==> src/rtl/mips_dmem_arb_pkg.sv <==
// Shared types and helpers for the data-RAM arbiter and its dump sequencer.
package mips_dmem_arb_pkg;

  typedef enum logic [1:0] {
    IDLE  = 2'd0,
    FETCH = 2'd1,
    HOLD  = 2'd2
  } arb_state_t;

  localparam int WORD_BYTES = 4;

  function automatic logic [31:0] byte_swap32(input logic [31:0] word);
    return {word[7:0], word[15:8], word[23:16], word[31:24]};
  endfunction

endpackage

==> src/rtl/mips_dump_seq.sv <==
// Dump sequencer: bursts dump_count words out of data RAM as a valid/ready stream,
// reading only in cycles where the arbiter grants it the RAM port.
module mips_dump_seq
  import mips_dmem_arb_pkg::*;
#(
  parameter bit SWAP_ENDIAN = 1'b1
) (
  input  logic        clk,
  input  logic        reset,
  input  logic        host_grant,
  input  logic [31:0] mem_readdata,
  input  logic        dump_start,
  input  logic [31:0] dump_base,
  input  logic [7:0]  dump_count,
  input  logic        dump_ready,
  output arb_state_t  state,
  output logic [31:0] cur_addr,
  output logic        dump_busy,
  output logic        dump_valid,
  output logic [31:0] dump_addr,
  output logic [31:0] dump_data,
  output logic        dump_done
);

  arb_state_t  state_reg, state_next;
  logic [31:0] cur_addr_reg, cur_addr_next;
  logic [7:0]  remaining_reg, remaining_next;
  logic        valid_reg, valid_next;
  logic [31:0] addr_reg, addr_next;
  logic [31:0] data_reg, data_next;
  logic        done_reg, done_next;
  logic [31:0] fetch_word;

  generate
    if (SWAP_ENDIAN) begin : g_swap
      assign fetch_word = byte_swap32(mem_readdata);
    end else begin : g_noswap
      assign fetch_word = mem_readdata;
    end
  endgenerate

  always_ff @(posedge clk or negedge reset) begin
    if (!reset) begin
      state_reg     <= IDLE;
      cur_addr_reg  <= '0;
      remaining_reg <= '0;
      valid_reg     <= 1'b0;
      addr_reg      <= '0;
      data_reg      <= '0;
      done_reg      <= 1'b0;
    end else begin
      state_reg     <= state_next;
      cur_addr_reg  <= cur_addr_next;
      remaining_reg <= remaining_next;
      valid_reg     <= valid_next;
      addr_reg      <= addr_next;
      data_reg      <= data_next;
      done_reg      <= done_next;
    end
  end

  always_comb begin
    state_next     = state_reg;
    cur_addr_next  = cur_addr_reg;
    remaining_next = remaining_reg;
    valid_next     = valid_reg;
    addr_next      = addr_reg;
    data_next      = data_reg;
    done_next      = 1'b0;
    case (state_reg)
      IDLE: begin
        if (dump_start) begin
          if (dump_count != 8'd0) begin
            cur_addr_next  = dump_base & ~32'(WORD_BYTES - 1);
            remaining_next = dump_count;
            state_next     = FETCH;
          end else begin
            done_next = 1'b1;
          end
        end
      end
      FETCH: begin
        if (host_grant) begin
          data_next      = fetch_word;
          addr_next      = cur_addr_reg;
          valid_next     = 1'b1;
          cur_addr_next  = cur_addr_reg + 32'(WORD_BYTES);
          remaining_next = remaining_reg - 8'd1;
          state_next     = HOLD;
        end
      end
      HOLD: begin
        // Word stays presented until the consumer takes it.
        if (dump_ready) begin
          valid_next = 1'b0;
          if (remaining_reg == 8'd0) begin
            done_next  = 1'b1;
            state_next = IDLE;
          end else begin
            state_next = FETCH;
          end
        end
      end
      default: state_next = IDLE;
    endcase
  end

  assign state      = state_reg;
  assign cur_addr   = cur_addr_reg;
  assign dump_busy  = (state_reg != IDLE);
  assign dump_valid = valid_reg;
  assign dump_addr  = addr_reg;
  assign dump_data  = data_reg;
  assign dump_done  = done_reg;

endmodule

==> src/rtl/mips_dmem_arbiter.sv <==
// Data-RAM arbiter: CPU has priority, the dump sequencer uses idle cycles and
// can steal one cycle (by gating the CPU clock enable) after prolonged starvation.
module mips_dmem_arbiter
  import mips_dmem_arb_pkg::*;
#(
  parameter int unsigned STARVE_LIMIT = 8,
  parameter bit          SWAP_ENDIAN  = 1'b1
) (
  input  logic        clk,
  input  logic        reset,
  input  logic        ext_clk_enable,
  output logic        cpu_clk_enable,
  input  logic        cpu_active,
  input  logic [31:0] cpu_address,
  input  logic        cpu_read,
  input  logic        cpu_write,
  input  logic [31:0] cpu_writedata,
  output logic [31:0] cpu_readdata,
  output logic [31:0] mem_address,
  output logic        mem_read,
  output logic        mem_write,
  output logic [31:0] mem_writedata,
  input  logic [31:0] mem_readdata,
  input  logic        dump_start,
  input  logic [31:0] dump_base,
  input  logic [7:0]  dump_count,
  output logic        dump_busy,
  output logic        dump_valid,
  input  logic        dump_ready,
  output logic [31:0] dump_addr,
  output logic [31:0] dump_data,
  output logic        dump_done
);

  localparam logic [7:0] STARVE_LAST = 8'(STARVE_LIMIT - 1);

  arb_state_t  state;
  logic [31:0] cur_addr;
  logic        in_fetch;
  logic        host_grant;
  logic        steal_reg, steal_next;
  logic [7:0]  starve_cnt_reg, starve_cnt_next;

  assign in_fetch   = (state == FETCH);
  assign host_grant = in_fetch & (steal_reg | ~cpu_active | ~(cpu_read | cpu_write));

  always_ff @(posedge clk or negedge reset) begin
    if (!reset) begin
      steal_reg      <= 1'b0;
      starve_cnt_reg <= '0;
    end else begin
      steal_reg      <= steal_next;
      starve_cnt_reg <= starve_cnt_next;
    end
  end

  // A steal lasts one cycle; the forced grant in that cycle clears the count.
  always_comb begin
    steal_next      = 1'b0;
    starve_cnt_next = '0;
    if (in_fetch && !host_grant) begin
      if (starve_cnt_reg == STARVE_LAST) begin
        steal_next = 1'b1;
      end else begin
        starve_cnt_next = starve_cnt_reg + 8'd1;
      end
    end
  end

  assign cpu_clk_enable = ext_clk_enable & ~steal_reg;
  assign cpu_readdata   = mem_readdata;
  assign mem_address    = host_grant ? cur_addr : cpu_address;
  assign mem_read       = host_grant ? 1'b1 : cpu_read;
  assign mem_write      = host_grant ? 1'b0 : cpu_write;
  assign mem_writedata  = cpu_writedata;

  mips_dump_seq #(
    .SWAP_ENDIAN(SWAP_ENDIAN)
  ) u_seq (
    .clk         (clk),
    .reset       (reset),
    .host_grant  (host_grant),
    .mem_readdata(mem_readdata),
    .dump_start  (dump_start),
    .dump_base   (dump_base),
    .dump_count  (dump_count),
    .dump_ready  (dump_ready),
    .state       (state),
    .cur_addr    (cur_addr),
    .dump_busy   (dump_busy),
    .dump_valid  (dump_valid),
    .dump_addr   (dump_addr),
    .dump_data   (dump_data),
    .dump_done   (dump_done)
  );

endmodule
==> config.mk <==
export PLATFORM = ihp-sg13g2
export DESIGN_NAME = mips_dmem_arbiter
export DESIGN_NICKNAME = d
export VERILOG_FILES = /design/src/rtl/mips_dmem_arb_pkg.sv /design/src/rtl/mips_dump_seq.sv /design/src/rtl/mips_dmem_arbiter.sv
export SDC_FILE = /design/constraint.sdc
export NUM_CORES = 1
export LEC_CHECK = 0
export BUFFER_PORTS_ARGS = -buffer_cell sg13g2_buf_2
export CAP_MARGIN = 10
export CORE_AREA = 17 17 222 204
export DETAILED_ROUTE_END_ITERATION = 10
export DIE_AREA = 0 0 239 221
export PLACE_DENSITY_LB_ADDON = 0.08
export SLEW_MARGIN = 20
export SYNTH_ARGS = -nofsm -noshare
export SYNTH_HDL_FRONTEND = slang
export SYNTH_SLANG_ARGS = --single-unit
==> constraint.sdc <==
create_clock -name clk -period 3 [get_ports clk]
set_clock_uncertainty 0.2 [all_clocks]
set_input_delay 0.6 -clock clk [delete_from_list [all_inputs] [get_ports clk]]
set_output_delay 0.6 -clock clk [all_outputs]
set_load 0.005 [all_outputs]
==> ihp-sg13g2_excerpts/config.mk <==
# Excerpt of ihp-sg13g2/config.mk
# The design's config.mk overrides what is set with ?=.
export DONT_USE_CELLS += \
sg13g2_lgcp_1 \
sg13g2_sighold \
sg13g2_slgcp_1 \
sg13g2_dfrbp_2
export MIN_ROUTING_LAYER    ?= Metal2
export MAX_ROUTING_LAYER    ?= Metal5
==> ihp-sg13g2_excerpts/tech.lef <==
# Excerpt of ihp-sg13g2/lef/sg13g2_tech.lef
LAYER Metal1
  TYPE ROUTING ;
  DIRECTION HORIZONTAL ;
  PITCH 0.42 ;
  WIDTH 0.16 ;
END Metal1
LAYER Metal2
  TYPE ROUTING ;
  DIRECTION VERTICAL ;
  PITCH 0.48 ;
  WIDTH 0.20 ;
END Metal2
LAYER Metal3
  TYPE ROUTING ;
  DIRECTION HORIZONTAL ;
  PITCH 0.42 ;
  WIDTH 0.20 ;
END Metal3
LAYER Metal4
  TYPE ROUTING ;
  DIRECTION VERTICAL ;
  PITCH 0.48 ;
  WIDTH 0.20 ;
END Metal4
LAYER Metal5
  TYPE ROUTING ;
  DIRECTION HORIZONTAL ;
  PITCH 0.42 ;
  WIDTH 0.20 ;
END Metal5
# Excerpt of ihp-sg13g2/lef/sg13g2_stdcell.lef
SITE CoreSite
  CLASS CORE ;
  SIZE 0.48 BY 3.78 ;
END CoreSite
==> ihp-sg13g2_excerpts/setRC.tcl <==
# Excerpt of ihp-sg13g2/setRC.tcl
# kohm/um and pF/um, for estimates until the routed wires are extracted.
set_layer_rc -layer Metal2 -resistance 2.53519E-03 -capacitance 1.69121E-04
set_layer_rc -layer Metal3 -resistance 1.54329E-03 -capacitance 1.82832E-04
set_layer_rc -layer Metal4 -resistance 6.31424E-04 -capacitance 1.66454E-04
set_layer_rc -layer Metal5 -resistance 6.84051E-04 -capacitance 8.57431E-05
set_wire_rc -signal -resistance 2.07259E-03 -capacitance 1.73072E-04
set_wire_rc -clock -resistance 2.48603E-03 -capacitance 1.44812E-04
==> ihp-sg13g2_excerpts/cells.lib <==
/* An excerpt, not the whole library; the values are those that the flow read. Cells: for some kinds
   of gate, the type with the most total area after synthesis of run 1. It also covers part of the
   worst setup path after layout of run 1. Delay tables are given for some arcs of that path. Of an
   arc's conditions, only those that set its delay on the path are kept. The other tables are
   samples, cut to their first index points. Everything else is left out. */
/* ihp-sg13g2/lib/sg13g2_stdcell_typ_1p20V_25C.lib */
library (sg13g2_stdcell_typ_1p20V_25C) {
  delay_model : table_lookup;
  capacitive_load_unit (1,pf);
  leakage_power_unit : "1pW";
  time_unit : "1ns";
  voltage_unit : "1V";
  nom_temperature : 25;
  nom_voltage : 1.2;
  operating_conditions (sg13g2_stdcell_typ_1p20V_25C) {
    process : 1;
    temperature : 25;
    voltage : 1.2;
  }
  power_lut_template (POWER_7x7ds1) {
    variable_1 : input_transition_time;
    variable_2 : total_output_net_capacitance;
  }
  lu_table_template (TIMING_DELAY_7x7ds1) {
    variable_1 : input_net_transition;
    variable_2 : total_output_net_capacitance;
  }
  power_lut_template (passive_POWER_7x1ds1) {
    variable_1 : input_transition_time;
  }
  cell (sg13g2_buf_2) {
    area : 9.072;
    pin (X) {
      direction : "output";
      function : "A";
      timing () {
        related_pin : "A";
        timing_sense : positive_unate;
        timing_type : combinational;
        cell_rise (TIMING_DELAY_7x7ds1) {
          index_1 ("0.0186, 0.0966, 0.174, 0.3294, 0.6408, 1.263, 2.5074");
          index_2 ("0.001, 0.0468, 0.078, 0.1296, 0.216, 0.36, 0.6");
          values ( \
            "0.0560683, 0.126202, 0.169967, 0.241918, 0.362315, 0.562233, 0.895548", \
            "0.0935084, 0.164723, 0.20844, 0.280341, 0.400506, 0.601202, 0.934418", \
            "0.117733, 0.190429, 0.234213, 0.306203, 0.42641, 0.626761, 0.960431", \
            "0.152792, 0.229717, 0.272788, 0.344359, 0.46425, 0.664215, 0.997503", \
            "0.200937, 0.287749, 0.330368, 0.401223, 0.520785, 0.719891, 1.05289", \
            "0.26609, 0.368462, 0.411913, 0.48229, 0.601108, 0.800279, 1.13212", \
            "0.354724, 0.48041, 0.528316, 0.600564, 0.719995, 0.917843, 1.24889" \
          );
        }
      }
    }
    pin (A) {
      direction : "input";
      capacitance : 0.00261926;
      rise_capacitance : 0.002663;
      fall_capacitance : 0.00257552;
    }
  }
  cell (sg13g2_dfrbpq_1) {
    area : 48.9888;
    cell_leakage_power : 510.516;
    pin (Q) {
      direction : "output";
      function : "IQ";
    }
    pin (CLK) {
      direction : "input";
      capacitance : 0.00276968;
      rise_capacitance : 0.00296935;
      fall_capacitance : 0.00253673;
      internal_power () {
        rise_power (passive_POWER_7x1ds1) {
          index_1 ("0.0186, 0.0966, 0.174");
          values ( \
            "0.0110468, 0.0106605, 0.0106869" \
          );
        }
      }
    }
    pin (D) {
      direction : "input";
      capacitance : 0.00141962;
      rise_capacitance : 0.00140953;
      fall_capacitance : 0.00142972;
    }
    pin (RESET_B) {
      direction : "input";
      capacitance : 0.00508666;
      rise_capacitance : 0.00509659;
      fall_capacitance : 0.00507838;
    }
    ff (IQ,IQN) {
      clear : "RESET_B'";
      clocked_on : "CLK";
      next_state : "D";
    }
  }
  cell (sg13g2_mux2_1) {
    area : 18.144;
    cell_leakage_power : 246.339;
    pin (X) {
      direction : "output";
      function : "(!S*A0)+(S*A1)";
      timing () {
        related_pin : "S";
        timing_sense : negative_unate;
        timing_type : combinational;
        when : "(A0 * !A1)";
        cell_fall (TIMING_DELAY_7x7ds1) {
          index_1 ("0.0186, 0.0966, 0.174, 0.3294, 0.6408, 1.263, 2.5074");
          index_2 ("0.001, 0.0234, 0.039, 0.0648, 0.108, 0.18, 0.3");
          values ( \
            "0.138607, 0.204684, 0.240811, 0.299048, 0.395457, 0.555442, 0.821987", \
            "0.171992, 0.237997, 0.274246, 0.332492, 0.428918, 0.58914, 0.855724", \
            "0.193266, 0.259153, 0.295551, 0.353757, 0.450214, 0.610351, 0.876965", \
            "0.223782, 0.289763, 0.326061, 0.384371, 0.480781, 0.640974, 0.90745", \
            "0.268417, 0.334422, 0.370815, 0.429111, 0.525507, 0.685743, 0.952196", \
            "0.330238, 0.396961, 0.433315, 0.491585, 0.588106, 0.748273, 1.01484", \
            "0.412935, 0.481315, 0.517845, 0.576458, 0.672935, 0.833431, 1.0999" \
          );
        }
      }
      internal_power () {
        related_pin : "S";
        rise_power (POWER_7x7ds1) {
          index_1 ("0.0186, 0.0966, 0.174");
          index_2 ("0.001, 0.0234");
          values ( \
            "0.00907677, 0.00945737", \
            "0.00898543, 0.00934673", \
            "0.00895423, 0.00924473" \
          );
        }
      }
    }
    pin (A0) {
      direction : "input";
      capacitance : 0.00278055;
      rise_capacitance : 0.00282301;
      fall_capacitance : 0.00273808;
    }
    pin (A1) {
      direction : "input";
      capacitance : 0.00288461;
      rise_capacitance : 0.0029269;
      fall_capacitance : 0.00284232;
    }
    pin (S) {
      direction : "input";
      capacitance : 0.00505031;
      rise_capacitance : 0.00509659;
      fall_capacitance : 0.00500403;
    }
  }
  cell (sg13g2_o21ai_1) {
    area : 9.072;
    cell_leakage_power : 126.64;
    pin (Y) {
      direction : "output";
      function : "!((A1+A2)*B1)";
      timing () {
        related_pin : "A1";
        timing_sense : negative_unate;
        timing_type : combinational;
        cell_rise (TIMING_DELAY_7x7ds1) {
          index_1 ("0.0186, 0.0966, 0.174, 0.3294, 0.6408, 1.263, 2.5074");
          index_2 ("0.001, 0.0234, 0.039, 0.0648, 0.108, 0.18, 0.3");
          values ( \
            "0.0668415, 0.223627, 0.330984, 0.508018, 0.804765, 1.29807, 2.12143", \
            "0.0953483, 0.256032, 0.363672, 0.540956, 0.837477, 1.33134, 2.15476", \
            "0.113884, 0.283765, 0.391799, 0.569293, 0.86581, 1.36012, 2.18272", \
            "0.14018, 0.334521, 0.447091, 0.626565, 0.923634, 1.41808, 2.24234", \
            "0.177062, 0.419033, 0.545726, 0.737104, 1.04045, 1.5361, 2.35958", \
            "0.230108, 0.545586, 0.69841, 0.92049, 1.25197, 1.76604, 2.59242", \
            "0.311662, 0.729801, 0.929623, 1.20332, 1.59581, 2.17108, 3.04503" \
          );
        }
      }
    }
    pin (A1) {
      direction : "input";
      capacitance : 0.00337155;
      rise_capacitance : 0.00346418;
      fall_capacitance : 0.00327892;
    }
    pin (A2) {
      direction : "input";
      capacitance : 0.0033406;
      rise_capacitance : 0.00352754;
      fall_capacitance : 0.00315366;
    }
    pin (B1) {
      direction : "input";
      capacitance : 0.00320963;
      rise_capacitance : 0.00329962;
      fall_capacitance : 0.00311964;
    }
  }
}
The excerpt's cells in the synthesized netlist of run 1
Instances and area
  dfrbpq_1: count 113, total area 5535.7 um^2
  mux2_1: count 66, total area 1197.5 um^2
  o21ai_1: count 84, total area 762.0 um^2
  buf_2: count 17, total area 154.2 um^2
  types not in the excerpt (29): count 389, total area 3481.2 um^2
  all cells: count 669, total area 11130.7 um^2

Worst setup path after layout of run 1, arc by arc
Loads are pin plus wire capacitance. Wire resistance can move a delay away from a plain table lookup.
Launch
  path type: input to output
  arrival at the input port: 0.6000 ns
Arcs
  buf_2: pins A->X, transitions rise->rise, wire delay to the input 0.0001 ns, slew at the input 0.0002 ns, fanout 2, load 0.0066 pF, arc delay 0.0558 ns
  nand2b_1: pins B->Y, transitions rise->fall, wire delay to the input 0.0000 ns, slew at the input 0.0244 ns, fanout 2, load 0.0089 pF, arc delay 0.0734 ns
  o21ai_1: pins A1->Y, transitions fall->rise, wire delay to the input 0.0001 ns, slew at the input 0.0640 ns, fanout 2, load 0.0123 pF, arc delay 0.1638 ns
  buf_1: pins A->X, transitions rise->rise, wire delay to the input 0.0000 ns, slew at the input 0.1577 ns, fanout 7, load 0.0494 pF, arc delay 0.2379 ns
  buf_1: pins A->X, transitions rise->rise, wire delay to the input 0.0018 ns, slew at the input 0.2060 ns, fanout 8, load 0.0423 pF, arc delay 0.2294 ns
  mux2_1: pins S->X, transitions rise->fall, wire delay to the input 0.0011 ns, slew at the input 0.1778 ns, fanout 1, load 0.0040 pF, arc delay 0.2028 ns
  buf_2: pins A->X, transitions fall->fall, wire delay to the input 0.0000 ns, slew at the input 0.0381 ns, fanout 1, load 0.0099 pF, arc delay 0.0821 ns
End of the path
  arrival: 1.6483 ns
  required time: 2.2000 ns
  path slack: 0.5517 ns

==> results of run 1 <==
==> cells by family after synthesis <==
family	after synthesis	synth area share
simple gates	190	0.154
xor+xnor	7	0.00913
other cells	1	0.000652
buf+inv	141	0.0972
compound gates	149	0.131
flops	113	0.497
mux	68	0.111
==> worst paths after layout <==
path	end	slack, ps	cells after the start
max in group asynchronous	u_seq.dump_data[5]	1590	4
worst min-delay path	u_seq.dump_addr[12]	80	2
worst min register to register	u_seq.dump_addr[12]	80	2
min in group asynchronous	u_seq.cur_addr[14]	270	1
worst max register to register	u_seq.cur_addr[22]	880	6
worst max-delay path	mem_address[11]	550	7
==> critical path, delay by kind of cell <==
kind            cells  cell delay [ps]
compound gates      1              160
buf+inv             4              610
mux                 1              200
simple gates        1               70
==> synth_stat cells, types with 12 or more instances <==
cell type	n
buf_2	17
nand2b_1	15
a21oi_1	30
o21ai_1	84
mux2_1	66
buf_1	94
a21o_1	14
nand2_1	50
a22oi_1	17
nand3_1	20
and2_1	12
inv_1	25
dfrbpq_1	113
nor2_1	31
==> routing by layer <==
layer   up-vias  share of wire  routed length, um
Metal4        5         0.0082                242
Metal5        -        0.00088                 26
Metal2     2590           0.52              15500
Metal1     2853              -                  -
Metal3       78           0.47              13900
==> cell usage in the layout (no fill, tap or decap) <==
cell      synthesis  final
buf_16            0     16
o21ai_1          84     84
xor2_1            3      3
and2_1           12     12
a21oi_1          30     30
nor4_2            2      2
buf_2            17    247
xnor2_1           4      4
and4_1            3      3
or4_1             1      1
nor3_1            9      9
nor4_1           11     11
buf_8             4     34
mux2_1           66     66
nand4_1          11     11
nand2_1          50     50
inv_1            25     40
a21o_1           14     14
or2_2             1      1
or2_1             4      4
mux2_2            2      2
tielo             1      2
and3_1           10     10
or3_1             1      1
buf_1            94     62
dfrbpq_1        113    113
nand3_1          20     20
nor3_2            1      1
a22oi_1          17     17
nand2b_1         15     15
nor2_1           31     31
nor2b_1           8      8
a221oi_1          4      4
==> where the power goes <==
group,switching (mW),internal [mW],total (mW)
clock network,0.631,1.59,2.22
logic,1.10,1.03,2.13
registers,0.333,3.00,3.33
==> area by class of cell <==
type | count | area, sq um | share of cell area
tie | 2 | 14.5 | 0.00100
clock inverter | 15 | 81.6 | 0.00563
multi-input combinational | 414 | 4510 | 0.311
inverter | 25 | 136 | 0.00939
timing repair buffer | 310 | 2710 | 0.187
clock buffer | 49 | 1500 | 0.104
sequential | 113 | 5540 | 0.382
==> out/metrics.cfg, run 1 <==
[grt]
track_usage = 0.0739
use_metal2 = 0.175
grt_pass1_wl_um = 44000
antenna_found_initial = 0
grt_use_metal4 = 0.000759
grt_pass1_vias = 5897
grt-busiest-layer = Metal2
grt_overflow = 0
grt_max_degree = 17
grt_use_metal3 = 0.125

[clock_tree]
ctsRootBufferMaster = buf_8
cts_tree = built
cts_buffer_depth = 3
post_cts_resized = 0
post-cts-setup-buffers = 0
path_clk_slew_ps = 20
hold_buffers = 0
insertion_delay_ps = 370
cts_num_sinks = 113
htree_levels = 5
cts_buffers = 49

[die]
taps = 0
die_h_um = 221
die_x_um = 239
num_rows = 48
core_sq_um = 37100
die-area_sq_um = 52800
io_pins = 310
start_util = 0.300

[yosys]
synth_area_leaders = dfrbpq_1 (50%), mux2_1 (11%), o21ai_1 (6.8%)
seq_area_frac_synth = 0.497
synth.distinct_cells = 33
synthFlopType = dfrbpq_1
netlist_area_sq_um = 11100
ys_ff_latch = 113
yosys.area.top_type = dfrbpq_1
syn_area_per_cell_sq_um = 16.6
synth_warnings = 1
syn_inst = 669
synth_top_area_frac = 0.497

[flow_run]
cap_violations = 0

[worst_setup_path]
crit_slowest_cell = buf_1
path_max_fanout = 8
crit_chain = buf_2 > nand2b_1 > o21ai_1 > buf_1 > buf_1 > mux2_1 > buf_2
path_class = in2out
cp-startpoint = cpu_active
critical_path.endpoint_type = primary output
start_kind = input pin
cp.required_ps = 2200
arrival_ps = 1650
r2r-start = u_seq.cur_addr[10]
max_stage_delay_ps = 240

[power_and_ir_drop]
powerDensity_nw_per_um2 = 531
ir_worst_vdd_uv = 4810
leakage_nw = 1510
power_mw = 7.69

[layout]
fill_cells = 2362
final_net_count = 1059
largest_reg_flops = 32
syn_to_final_growth_pct = 30.2
layoutNonFillerInstCount = 928
antennaDiodeCount = 0
design_area_sq_um = 14500
layout-drive-gt1-share = 0.327
final_util = 0.391

[sta]
relSlewSlack = 0.811
fin_ws_ps = 552
worst_slew_pin_slew_ps = 473
drv_fanout = 1
max_freq_ghz = 0.408
setup_viol = 0
finalCritPeriodShare = 0.816
hold_violations = 0
setup_total_negative_slack_ps = 0
worst_hold_slack_ps = 80.7
report.final.slew_viol_count = 0
layout_min_cycle_time_ps = 2450
rsz0062_at_grt = no

[min_path]
hold_class = reg2reg
hold_start = u_seq.dump_addr[12]

[drt]
avgViaCountPerCell = 5.95
ant_nets = 0
via_count = 5526
wl_um = 29700
dr.pass1.iters = 4
drt_iter0_markers = 208
drc = 0
avgRoutedWirePerCell_um = 32.0

[status]
outcome = finished, violations left
violations = max-fanout violations

[placement]
pre_cts_ws_ps = 529
io_buffers = 241
globalplace.congestion = 0.560
placed_cell_area_sq_um = 12900
dp.cells = 864
dp_hpwl_um = 23600

No activity file was read; power rests on OpenSTA's default activity.
==> run 2, diff against run 1 <==
ABC_AREA = 1   (was default)
CORE_AREA = 17 17 216 199   (was 17 17 222 204)
DIE_AREA = 0 0 233 216   (was 0 0 239 221)
clock period = 2.25 ns   (was 3 ns; I/O delays follow)
==> out/metrics.cfg, run 2 <==
[yosys]
yosys-top-cells-count = dfrbpq_1 (113), inv_1 (108), o21ai_1 (108)  ; was dfrbpq_1 (113), buf_1 (94), o21ai_1 (84)
synth_warnings = 1  ; unchanged
syn_inst = 691  ; was 669
synth.distinct_cells = 22  ; was 33
synth_top_area_frac = 0.526  ; was 0.497
synth_most_common_cell = dfrbpq_1  ; unchanged
synthFlopType = dfrbpq_1  ; unchanged
synth_area_leaders = dfrbpq_1 (53%), o21ai_1 (9.3%), buf_1 (6.6%)  ; was dfrbpq_1 (50%), mux2_1 (11%), o21ai_1 (6.8%)
seq_area_frac_synth = 0.526  ; was 0.497
yosys.area.top_type = dfrbpq_1  ; unchanged
netlist_area_sq_um = 10500  ; was 11100 sq um
ys_ff_latch = 113  ; unchanged
syn_area_per_cell_sq_um = 15.2  ; was 16.6 sq um

[power_and_ir_drop]
power.share.clock = 0.256  ; was 0.289
power_mw = 11.6  ; was 7.69 mW
ir_worst_vdd_uv = 14200  ; was 4810 uV
netSwitchingFraction = 0.267  ; was 0.269
p_int_mw = 8.51  ; was 5.62 mW
seqPwrFrac = 0.381  ; was 0.433
powerDensity_nw_per_um2 = 725  ; was 531 nW/um^2
leakage_nw = 1330  ; was 1510 nW
power.switching_mw = 3.10  ; was 2.07 mW
comb_power_share = 0.363  ; was 0.277

[layout]
final_common_cell = buf_2  ; unchanged
layout-drive-gt1-share = 0.355  ; was 0.327
fill_cells = 2178  ; was 2362
largest_reg_flops = 32  ; unchanged
layout_common_cells = buf_2 (252), buf_1 (139), inv_1 (117), o21ai_1 (108), dfrbpq_1 (107)  ; was buf_2 (247), dfrbpq_1 (113), o21ai_1 (84), mux2_1 (66), buf_1 (62)
layoutNonFillerInstCount = 1083  ; was 928
final_net_count = 1214  ; was 1059
antennaDiodeCount = 0  ; unchanged
syn_to_final_growth_pct = 52.1  ; was 30.2%

[drt]
drc = 0  ; unchanged
top_layer = Metal5  ; unchanged
wirelength_metal2_um = 14800  ; was 15500 um
avgViaCountPerCell = 5.27  ; was 5.95
ant_nets = 0  ; unchanged
wl_metal3_um = 13500  ; was 13900 um
dr.pass1.iters = 4  ; unchanged
wl_metal4_um = 484  ; was 242 um
via_count = 5706  ; was 5526
drt_iter0_markers = 252  ; was 208
avgRoutedWirePerCell_um = 26.6  ; was 32.0 um
wl_um = 28800  ; was 29700 um

[die]
io_pins = 310  ; unchanged
taps = 0  ; unchanged
core_sq_um = 35300  ; was 37100 sq um
die_h_um = 216  ; was 221 um
num_rows = 47  ; was 48
start_util = 0.298  ; was 0.300
die_x_um = 233  ; was 239 um
die-area_sq_um = 50300  ; was 52800 sq um

[clock_tree]
insertion_delay_ps = 380  ; was 370 ps
cts_buffers = 49  ; unchanged
cts_buffer_depth = 3  ; unchanged
cts_tree = built  ; unchanged
cts_num_sinks = 113  ; unchanged
htree_levels = 5  ; unchanged
path_clk_slew_ps = 20  ; about the same
ctsRootBufferMaster = buf_8  ; unchanged

[worst_setup_path]
r2r_slack_ps = -70  ; was 880 ps
start_kind = flop  ; was input pin
cp-startpoint = u_seq.cur_addr[2]  ; was cpu_active
path_class = reg2reg  ; was in2out
regToRegEndpoint = u_seq.cur_addr[31]  ; was u_seq.cur_addr[22]
r2r-start = u_seq.cur_addr[2]  ; was u_seq.cur_addr[10]
path_max_fanout = 6  ; was 8
cp.required_ps = 2310  ; was 2200 ps
critical_path.endpoint_type = flop  ; was primary output
endpoint = u_seq.cur_addr[31]  ; was mem_address[11]
arrival_ps = 2390  ; was 1650 ps
rr_worst_depth = 18  ; was 6

[grt]
antenna_found_initial = 0  ; unchanged
track_usage = 0.0747  ; was 0.0739
grt_pass1_vias = 6091  ; was 5897
grt_pass1_wl_um = 43300  ; was 44000 um
grt_overflow = 0  ; unchanged
grt_max_degree = 17  ; unchanged

[placement]
dp.cells = 969  ; was 864
globalplace.congestion = 0.538  ; was 0.560
io_buffers = 241  ; unchanged
dp_hpwl_um = 22300  ; was 23600 um

[sta]
setup_viol = 29  ; was 0
worst_hold_slack_ps = 62.2  ; was 80.7 ps
report.final.slew_viol_count = 0  ; unchanged
relSlewSlack = 0.906  ; was 0.811
rsz0062_at_grt = yes  ; was no
finalCritPeriodShare = 1.03
fin_ws_ps = -74.5  ; was 552 ps
worst_slew_pin_slew_ps = 237  ; was 473 ps
hold_violations = 0  ; unchanged
layout_min_cycle_time_ps = 2320
max_freq_ghz = 0.430
drv_fanout = 1  ; unchanged

[status]
violations = max-fanout violations, negative setup slack  ; was max-fanout violations
outcome = finished, violations left  ; unchanged

[flow_run]
cap_violations = 0  ; unchanged

[min_path]
hold_class = in2reg  ; was reg2reg

==> run 2: cell types whose count changed after synthesis, sizes merged, moves of 10 or more <==
cell and delta:
mux2 -35, nor4 -12, a21oi -16, and3 -10, o21ai +24, nor3 +10
nand3 -13, nand2 +34, inv +83, buf -21, and2 -12
==> run 2: metal layers <==
layer | track usage | up-vias
Metal1 | - | 3033
Metal2 | 0.177 | 2588
Metal3 | 0.125 | 83
Metal4 | 0.00145 | 2
Metal5 | 0 | -
==> run 2: area by class of cell <==
cell class | count | area (sq um) | share of cell area
Clock buffer | 49 | 1500 | 0.0940
Clock inverter | 15 | 81.6 | 0.00510
Inverter | 108 | 606 | 0.0379
Multi-Input combinational cell | 374 | 3840 | 0.240
Sequential cell | 113 | 5550 | 0.347
Tie cell | 2 | 14.5 | 0.000907
Timing Repair Buffer | 422 | 4410 | 0.276
==> run 2: kinds of logic after synthesis <==
| family | synth area share |
|---|---|
| buffers and inverters | 0.121 |
| AND/OR/NAND/NOR | 0.133 |
| AO/OA/AOI/OAI | 0.145 |
| flip-flops | 0.526 |
| multiplexers | 0.0569 |
| XOR/XNOR | 0.0165 |
| other | 0.000690 |
==> run 2: how the worst min path moves through the flow <==
stage                       from            endpoint  cells after the start  slack (ps)
2_1_floorplan  starve_cnt_reg[0]   starve_cnt_reg[0]                      1          50
3_3_place_gp   starve_cnt_reg[0]   starve_cnt_reg[0]                      1          60
3_5_place_dp   starve_cnt_reg[0]   starve_cnt_reg[0]                      1          60
4_1_cts             dump_base[2]   u_seq.cur_addr[2]                      3          40
5_1_grt         mem_readdata[25]  u_seq.dump_data[1]                      2           2
6_report            dump_base[3]   u_seq.cur_addr[3]                      3          60
==> run 2: worst max-delay path, cell delays in order (launching register included) <==
cell,delay (ps)
dfrbpq_2,180
nand2_2,60
nor3_2,100
nand4_1,160
nor3_2,140
nand4_1,170
nor3_2,130
nand4_1,170
nor3_2,120
nand4_1,110
buf_2,120
nor3_2,120
buf_8,110
buf_1,60
nand3_1,60
nand2_1,50
nand3_1,70
nand2_1,40
nand2_1,40
==> run 2: power by group through the flow <==
stage	logic (mW)	registers, mW	clock network (mW)
global placement	3.35	4.40	0
global route	4.63	4.51	3.13
finish	4.21	4.43	2.97
detailed placement	3.39	4.42	0
floorplan	1.71	4.35	0
CTS	4.06	4.43	3.01
==> run 2: timing repair <==
item,4_1_cts,5_1_grt
hold endpoints to repair,0,1
setup buffers,43,14
gates resized for setup,69,30
pin swaps,13,19
endpoints found under the setup margin,41,46
hold buffers,0,1
==> run 2: through the flow <==
step	utilization	setup slack (ps)	setup TNS, ps	area (sq um)
3_3_place_gp	0.374	-140	-3490	13200
6_report	0.453	-74.5	-475	16000
5_1_grt	0.453	-322	-6620	16000
2_1_floorplan	-	-233	-1180	10500
4_1_cts	0.445	-95.1	-2040	15700
3_5_place_dp	0.374	-150	-4440	13200
==> run 3, diff against run 2 <==
==> constraint.sdc (replaced) <==
create_clock -name clk -period 2.25 [get_ports clk]
set_clock_uncertainty 0.2 [all_clocks]
set_input_delay 0.3375 -clock clk [delete_from_list [all_inputs] [get_ports clk]]
set_output_delay 0.3375 -clock clk [all_outputs]
set_load 0.005 [all_outputs]
==> out/metrics.cfg, run 3 (synthesis results as in run 2) <==
[clock_tree]
cts_num_sinks = 113  ; unchanged
htree_levels = 5  ; unchanged
ctsRootBufferMaster = buf_8  ; unchanged
cts_tree = built  ; unchanged
path_clk_slew_ps = 20  ; about the same
cts_buffer_depth = 3  ; unchanged
insertion_delay_ps = 360  ; was 380 ps
cts_buffers = 49  ; unchanged

[die]
die_h_um = 216  ; unchanged
num_rows = 47  ; unchanged
die_x_um = 233  ; unchanged
io_pins = 310  ; unchanged
core_sq_um = 35300  ; unchanged
start_util = 0.298  ; unchanged
die-area_sq_um = 50300  ; unchanged
taps = 0  ; unchanged

[status]
outcome = finished, violations left  ; unchanged
violations = max-fanout violations, negative setup slack  ; unchanged

[sta]
report.final.slew_viol_count = 0  ; unchanged
max_freq_ghz = 0.426  ; was 0.430 GHz
relSlewSlack = 0.900  ; was 0.906
fin_ws_ps = -95.3  ; was -74.5 ps
layout_min_cycle_time_ps = 2350  ; was 2320 ps
worst_slew_pin_slew_ps = 250  ; was 237 ps
drv_fanout = 1  ; unchanged
hold_violations = 0  ; unchanged
setup_total_negative_slack_ps = -592  ; was -475 ps
rsz0062_at_grt = yes  ; unchanged
finalCritPeriodShare = 1.04  ; was 1.03
worst_hold_slack_ps = 27.0  ; was 62.2 ps
setup_viol = 13  ; was 29

[drt]
drc = 0  ; unchanged
dr.pass1.iters = 5  ; was 4
avgRoutedWirePerCell_um = 26.4  ; was 26.6 um
wl_um = 29100  ; was 28800 um
drt_iter0_markers = 234  ; was 252
ant_nets = 0  ; unchanged
avgViaCountPerCell = 5.22  ; was 5.27
via_count = 5753  ; was 5706

[grt]
use_metal2 = 0.177  ; about the same
grt_pass1_wl_um = 43600  ; was 43300 um
grt_use_metal3 = 0.123  ; was 0.125
grt_pass1_vias = 6207  ; was 6091
grt_overflow = 0  ; unchanged
grt-busiest-layer = Metal2  ; unchanged
track_usage = 0.0746  ; was 0.0747
antenna_found_initial = 0  ; unchanged
grt_max_degree = 17  ; unchanged
grt_use_metal4 = 0.00409  ; was 0.00145

[worst_setup_path]
critical_path.endpoint_type = flop  ; unchanged
path_class = reg2reg  ; unchanged
start_kind = flop  ; unchanged
rr_worst_depth = 15  ; was 18
path_max_fanout = 6  ; unchanged
cp.required_ps = 2290  ; was 2310 ps
r2r_slack_ps = -100  ; was -70 ps
arrival_ps = 2380  ; was 2390 ps

[power_and_ir_drop]
p_int_mw = 8.33  ; was 8.51 mW
seqPwrFrac = 0.389  ; was 0.381
power.share.clock = 0.259  ; was 0.256
leakage_nw = 1320  ; was 1330 nW
ir_worst_vdd_uv = 23800  ; was 14200 uV
power.switching_mw = 3.05  ; was 3.10 mW
powerDensity_nw_per_um2 = 694  ; was 725 nW/um^2
comb_power_share = 0.351  ; was 0.363
netSwitchingFraction = 0.268  ; was 0.267

[layout]
layout-drive-gt1-share = 0.343  ; was 0.355
final_util = 0.464  ; was 0.453
final_net_count = 1233  ; was 1214
largest_reg_flops = 32  ; unchanged
fill_cells = 2122  ; was 2178
design_area_sq_um = 16400  ; was 16000 sq um
multi_input_area_sq_um = 3860  ; was 3840 sq um
syn_to_final_growth_pct = 55.7  ; was 52.1%
antennaDiodeCount = 0  ; unchanged
final_common_cell = buf_2  ; unchanged
seq_area_sq_um = 5550  ; unchanged
layoutNonFillerInstCount = 1102  ; was 1083
layout_common_cells = buf_2 (252), buf_1 (123), inv_1 (117), o21ai_1 (108), dfrbpq_1 (107)  ; was buf_2 (252), buf_1 (139), inv_1 (117), o21ai_1 (108), dfrbpq_1 (107)

[min_path]
hold_class = in2reg  ; unchanged
worstHoldPathCells = 3  ; unchanged

[flow_run]
cap_violations = 0  ; unchanged

[placement]
io_buffers = 241  ; unchanged
globalplace.congestion = 0.529  ; was 0.538
placed_cell_area_sq_um = 12800  ; was 13200 sq um
dp_hpwl_um = 22100  ; was 22300 um
dp.cells = 931  ; was 969

[run 3: path summary, 6_finish.rpt]
| path | startpoint | to |
|---|---|---|
| setup / recovery | u_seq.cur_addr[2] | u_seq.cur_addr[28] |
| hold / removal | dump_count[4] | u_seq.remaining_reg[4] |
| setup reg to reg | u_seq.cur_addr[2] | u_seq.cur_addr[28] |
| hold reg to reg | starve_cnt_reg[0] | starve_cnt_reg[0] |
| max in group asynchronous | reset | u_seq.remaining_reg[6] |
| min in group asynchronous | reset | u_seq.dump_data[17] |
[run 3: routing by layer]
layer / share of wire / wire length, um / vias up
Metal5: 0.00017 / 5 / -
Metal4: 0.022 / 635 / 2
Metal3: 0.45 / 13000 / 104
Metal2: 0.53 / 15500 / 2579
Metal1: - / - / 3068
[run 3: timing repair]
item / CTS / global route
gates resized for setup: 51 / 66
hold buffers: 45 / 1
endpoints found under the hold margin: 45 / 1
setup buffers: 47 / 23
setup endpoints to repair: 64 / 49
pin swaps: 14 / 21
[run 3: worst max-delay path, cell delays in order (launching register included)]
cell,delay (ps)
dfrbpq_2,190
nand2_2,70
nor3_2,120
nand4_1,180
nor3_2,160
nand4_1,160
nor3_2,110
nand4_1,180
nor3_2,140
nand4_1,110
buf_2,110
nor3_2,180
nand2_2,100
xnor2_1,100
nor2_1,70
o21ai_1,60
[run 3: cell type report]
| cell class | instances | area share |
|---|---|---|
| Inverter | 108 | 0.0376 |
| Sequential cell | 113 | 0.338 |
| Tie cell | 2 | 0.000885 |
| Clock buffer | 49 | 0.0918 |
| Multi-Input combinational cell | 374 | 0.235 |
| Timing Repair Buffer | 441 | 0.291 |
| Clock inverter | 15 | 0.00498 |
[run 3: power by group through the flow]
stage | Clock, mW | Sequential, mW | Combinational [mW]
floorplan | 0 | 4.35 | 1.71
global placement | 0 | 4.40 | 3.15
detailed placement | 0 | 4.43 | 3.17
CTS | 2.99 | 4.42 | 3.50
global route | 3.09 | 4.52 | 4.41
finish | 2.95 | 4.43 | 4.00
[run 3: per-stage QoR]
stage / worst slack, ps / total power [mW]
2_1_floorplan: -233 / 6.06
3_3_place_gp: -108 / 7.55
3_5_place_dp: -218 / 7.60
4_1_cts: -112 / 10.9
5_1_grt: -322 / 12.0
6_report: -95.3 / 11.4
